==> src/rtl/joybus_port_sched.sv <==
// Shared-engine scheduler for four JOYBUS controller ports: periodic status
// polls of enabled ports, with one-off host commands taking priority.
module joybus_port_sched #(
  parameter int POLL_CYCLES    = 500000,
  parameter int TIMEOUT_CYCLES = 2500
) (
  input  logic         clk,
  input  logic         rst_n,
  input  logic [3:0]   port_en,
  input  logic         req_valid,
  input  logic [1:0]   req_port,
  input  logic [7:0]   req_cmd,
  output logic         req_ack,
  output logic [1:0]   port_sel,
  output logic         cmd_rdy,
  output logic [7:0]   cmd_data,
  input  logic         rx_done,
  input  logic [7:0]   rx_status,
  input  logic [31:0]  rx_data,
  output logic [127:0] cntlr_data,
  output logic [3:0]   present,
  output logic [3:0]   timeout_err,
  output logic         rsp_valid,
  output logic [7:0]   rsp_status,
  output logic [31:0]  rsp_data,
  output logic         busy
);

  localparam int PW = (POLL_CYCLES > 1) ? $clog2(POLL_CYCLES) : 1;
  localparam int TW = (TIMEOUT_CYCLES > 1) ? $clog2(TIMEOUT_CYCLES) : 1;
  localparam logic [PW-1:0] POLL_LAST = PW'(POLL_CYCLES - 1);
  localparam logic [TW-1:0] TO_LAST   = TW'(TIMEOUT_CYCLES - 1);

  localparam logic [1:0] IDLE    = 2'd0;
  localparam logic [1:0] ISSUE   = 2'd1;
  localparam logic [1:0] WAIT_RX = 2'd2;
  localparam logic [1:0] STORE   = 2'd3;

  localparam logic [7:0] POLL_CMD  = 8'h01;
  localparam logic [7:0] STATUS_OK = 8'h05;

  logic [1:0]    state;
  logic [PW-1:0] poll_cnt;
  logic [TW-1:0] wait_cnt;
  logic          round_pending;
  logic [3:0]    round_mask;
  logic          is_host;
  logic          timed_out;
  logic [7:0]    rx_st_q;
  logic [31:0]   rx_dat_q;

  function automatic logic [1:0] lowest_port(input logic [3:0] mask);
    if (mask[0])      return 2'd0;
    else if (mask[1]) return 2'd1;
    else if (mask[2]) return 2'd2;
    else              return 2'd3;
  endfunction

  assign busy = (state != IDLE);

  always_ff @(posedge clk or negedge rst_n) begin
    if (!rst_n) begin
      state         <= IDLE;
      poll_cnt      <= '0;
      wait_cnt      <= '0;
      round_pending <= 1'b0;
      round_mask    <= '0;
      is_host       <= 1'b0;
      timed_out     <= 1'b0;
      rx_st_q       <= '0;
      rx_dat_q      <= '0;
      port_sel      <= '0;
      cmd_rdy       <= 1'b0;
      cmd_data      <= '0;
      req_ack       <= 1'b0;
      rsp_valid     <= 1'b0;
      rsp_status    <= '0;
      rsp_data      <= '0;
      cntlr_data    <= '0;
      present       <= '0;
      timeout_err   <= '0;
    end else begin
      cmd_rdy   <= 1'b0;
      req_ack   <= 1'b0;
      rsp_valid <= 1'b0;

      // Poll timer only runs while idle with no round outstanding; a pending
      // round pins it at zero so a late expiry cannot stretch the round.
      if (state == IDLE && !round_pending) begin
        if (poll_cnt == POLL_LAST) begin
          poll_cnt      <= '0;
          round_pending <= 1'b1;
          round_mask    <= port_en;
        end else begin
          poll_cnt <= poll_cnt + 1'b1;
        end
      end else if (round_pending) begin
        poll_cnt <= '0;
      end

      case (state)
        IDLE: begin
          if (req_valid) begin
            req_ack  <= 1'b1;
            port_sel <= req_port;
            cmd_data <= req_cmd;
            cmd_rdy  <= 1'b1;
            is_host  <= 1'b1;
            state    <= ISSUE;
          end else if (round_pending) begin
            if (round_mask != 4'b0000) begin
              port_sel <= lowest_port(round_mask);
              cmd_data <= POLL_CMD;
              cmd_rdy  <= 1'b1;
              is_host  <= 1'b0;
              state    <= ISSUE;
            end else begin
              round_pending <= 1'b0;
            end
          end
        end
        ISSUE: begin
          wait_cnt <= '0;
          state    <= WAIT_RX;
        end
        WAIT_RX: begin
          if (rx_done) begin
            rx_st_q   <= rx_status;
            rx_dat_q  <= rx_data;
            timed_out <= 1'b0;
            state     <= STORE;
          end else if (wait_cnt == TO_LAST) begin
            timed_out <= 1'b1;
            state     <= STORE;
          end else begin
            wait_cnt <= wait_cnt + 1'b1;
          end
        end
        STORE: begin
          if (is_host) begin
            rsp_valid  <= 1'b1;
            rsp_status <= timed_out ? 8'hFF : rx_st_q;
            rsp_data   <= timed_out ? 32'h0 : rx_dat_q;
          end else begin
            if (!timed_out && rx_st_q == STATUS_OK) begin
              cntlr_data[{port_sel, 5'd0} +: 32] <= rx_dat_q;
              present[port_sel]     <= 1'b1;
              timeout_err[port_sel] <= 1'b0;
            end else begin
              cntlr_data[{port_sel, 5'd0} +: 32] <= 32'h0;
              present[port_sel] <= 1'b0;
              if (timed_out) timeout_err[port_sel] <= 1'b1;
            end
            round_mask[port_sel] <= 1'b0;
          end
          state <= IDLE;
        end
        default: state <= IDLE;
      endcase
    end
  end

endmodule
==> config.mk <==
export PLATFORM = asap7
export DESIGN_NAME = joybus_port_sched
export DESIGN_NICKNAME = d
export VERILOG_FILES = /design/src/rtl/joybus_port_sched.sv
export SDC_FILE = /design/constraint.sdc
export NUM_CORES = 1
export LEC_CHECK = 0
export CORE_ASPECT_RATIO = 1.5
export CORE_MARGIN = 0.5
export CORE_UTILIZATION = 57
export CORNER = BC
export CTS_CLUSTER_SIZE = 8
export DETAILED_ROUTE_END_ITERATION = 12
export DONT_BUFFER_PORTS = 1
export PLACE_DENSITY = 0.82
export SYNTH_ARGS = -nofsm -noshare
export SYNTH_HDL_FRONTEND = slang
export SYNTH_SLANG_ARGS = --single-unit
==> constraint.sdc <==
# times in ps, capacitances in fF
create_clock -name clk -period 205 [get_ports clk]
set_input_delay 10.25 -clock clk [delete_from_list [all_inputs] [get_ports clk]]
set_output_delay 10.25 -clock clk [all_outputs]
set_load 0.5 [all_outputs]
==> out/results.tsv <==
metric	value	unit
vias	12971	
crit_slowest_cell	DFFASRHQNx1	
clk_latency	69	ps
p_int	4.774	mW
rrSetupSlack	-0.09	ps
power.share.sequential	36.6	%
hp-class	in -> reg	
worst_slack	-0.09320	ps
cp_max_fo	40	
place_area	191.7	um^2
power.leakage	102.7	nW
antenna-diode-count	0	
hold_viol	0	
cts_buffer_depth	3	
cts_tree	done	
overflow	0	
dp_hpwl	2712	um
clk_pin_slew	11	ps
fmax	4.876	GHz
synth-seq-cells	269	
r2r.worst_path.cells	5	
violations	slew limit, setup timing	
tightest_slew	328.1	ps
die_y	22.54	um
fin_crit	205.1	ps
worst_r2r_startpoint	state[0]	
crit_required	255	ps
start_kind	register	
holdCritStartpoint	req_port[1]	
yosysWarnings	1	
ant_nets	0	
placementRows	79	
die-area	346.1	um^2
grt_max_degree	270	
maxSlewHeadroom	-2.525	%
reg2reg_to	rsp_data[24]	
avgSynthCellArea	0.1632	um^2
path_cells	BUFx3 -> OR3x1 -> BUFx6f -> OR3x1 -> OAI21x1	
grt_pass1_wl	6503	um
power_frac_comb	27.9	%
crit_type	reg -> reg	
grt_usage	14.99	%
arrival	255	ps
p_clk_share	35.6	%
max_stage_delay	50	ps
cts-root-buf	BUFx8	
clock_skew	7.546	ps
critPathMostFrequentCell	OR3x1	
crit_path_end_kind	register	
min_path_cells	6	
final_layout_size_suffix_gt1_share	28.10	%
pre_cts_slack	7.376	ps
grt_setup_unrepaired	true	
core_area	305.2	um^2
crit_family	simple AND/OR/NAND/NOR gates	
die_width	15.36	um
post_drt_via_cell_ratio	7.127	
switching_share	34.57	%
design_area	226.1	um^2
critical_path_depth	5	
ys_types	36	
power.net_switching	2.522	mW
top_level_ports	248	
layout_commonest_cell	BUFx2	
fillers	1192	
fin_setup_tns	-0.09320	ps
status	complete, but fails checks	
post_drt_wl_per_cell	2.375	um
period_share	100.0	%
power.density	32270	mW/mm^2
setup_violations	1	
place.gp.congestion	0.5817	
critPathBufInv	2	
ys.flop_type	DFFASRHQNx1	
io_buffers	0	
syn-cell-area	176.2	um^2
drtIter0Drc	299	
cts_made_buffers	39	
cts.sinks	269	
slew_viol_final	20	
ir_drop	0.01224	V
cts_htree_levels	2	
dr.pass1.iters	5	
totalWireLength	4323	um
maxCapViolCount	0	
start_util	57.74	%
seq_area_frac_synth	57.86	%
drc	0	
layout_common_cells	BUFx2, DFFASRHQNx1, TIEHIx1, INVx1, OAI22x1	
synth_cells	1080	
min_to	port_sel[1]	
grt_pass1_vias	12008	
area_growth	28.31	%
finalNetCount	1718	
ys_async_sr_fraction	100.0	%
==> synth_stat cells (3+ instances only) <==
library cell / count / area (um^2)
BUFx3: 10 / 0.8748
AND3x1: 32 / 2.799
OR2x2: 12 / 1.050
OA21x2: 10 / 1.021
DFFASRHQNx1: 269 / 102.0
NAND2x1: 20 / 1.750
AND5x1: 4 / 0.4666
OA31x2: 4 / 0.8748
OR3x1: 49 / 4.287
AND4x1: 3 / 0.3062
AND2x2: 14 / 1.225
NAND2x2: 4 / 0.5832
OAI22x1: 128 / 18.66
OR4x1: 10 / 1.021
OAI21x1: 48 / 5.599
BUFx2: 69 / 5.030
BUFx12f: 12 / 3.149
OR5x1: 7 / 0.8165
AO32x1: 10 / 1.166
INVx1: 223 / 9.754
NOR2x1: 48 / 4.199
AO21x1: 59 / 5.161
AOI21x1: 17 / 1.983
==> state kept, by name, summed over array words and instances, names as in the netlist, 2 cells and up <==
signal,cells
timeout_err,4
state,2
rsp_status,8
rx_dat_q,32
cmd_data,8
rx_st_q,8
cntlr_data,128
port_sel,2
present,4
poll_cnt,19
round_mask,4
rsp_data,32
wait_cnt,12
==> what timing repair did <==
item	CTS	global route
hold endpoints to repair	341	94
setup buffers	0	3
hold buffers	275	6
gates resized for setup	0	4
setup endpoints to repair	0	61
==> final cells by class <==
class	instances	area [um^2]	area share, %
flip-flops and latches	269	102.0	45.09
multi-input cells	493	55.19	24.40
repair buffers	364	29.93	13.24
clock buffers	41	12.33	5.455
tie cells	269	11.77	5.203
inverters	224	9.812	4.339
well taps	158	4.607	2.037
clock inverters	2	0.5249	0.2321
==> routing by layer <==
| layer | vias to the layer above | track usage [%] | wire [um] |
|---|---|---|---|
| M1 | 4400 | - | - |
| M3 | 1256 | 34.10 | 2404 |
| M5 | 2 | 3.748 | 167 |
| M2 | 7113 | 31.00 | 1152 |
| M7 | - | 0 | 0 |
| M4 | 200 | 4.253 | 599 |
| M6 | 0 | 0 | 0 |
==> power groups by stage <==
stage	Clock (mW)	Sequential (mW)	Combinational, mW
after floorplan	0	2.33	1.68
after global placement	0	2.67	1.56
after detailed placement	0	2.68	1.58
after CTS	2.58	2.66	1.91
after global routing	2.67	2.69	2.11
final	2.59	2.67	2.03
==> tightest hold or removal path, cell delays in order <==
cell and delay [ps]:
BUFx2 10, AO21x1 13, BUFx2 12, OR2x2 14
BUFx2 12, OA21x2 11
==> worst max-delay path by stage <==
stage	from	to	slack (ps)
after floorplan	timed_out	cntlr_data[55]	0.6
after global placement	rx_st_q[6]	cntlr_data[91]	10
after detailed placement	poll_cnt[3]	round_mask[2]	7
after CTS	rx_st_q[3]	cntlr_data[84]	0.5
after global routing	rx_st_q[3]	cntlr_data[72]	-0.9
final	state[0]	rsp_data[24]	-0.09
==> kinds of logic (layout without fill, tap and decap cells) <==
| group | after synthesis | after routing | share of synthesized area [%] |
|---|---|---|---|
| xor+xnor | 4 | 4 | 0.3640 |
| simple gates | 206 | 206 | 10.75 |
| compound gates | 283 | 283 | 20.15 |
| flops | 269 | 269 | 57.86 |
| other cells | 1 | 269 | 0.02482 |
| buf+inv | 317 | 631 | 10.85 |
==> per-stage QoR <==
stage	instances	utilization, %	hold slack [ps]	power, mW
2_1_floorplan	1348	-	-6.654	4.013
3_3_place_gp	1491	62.81	1.244	4.228
5_1_grt	1820	74.09	0.9586	7.473
4_1_cts	1809	73.59	-74.57	7.151
3_5_place_dp	1491	62.81	1.353	4.259
6_report	1820	74.09	2.875	7.297
Power figures use the tool's default switching activity.
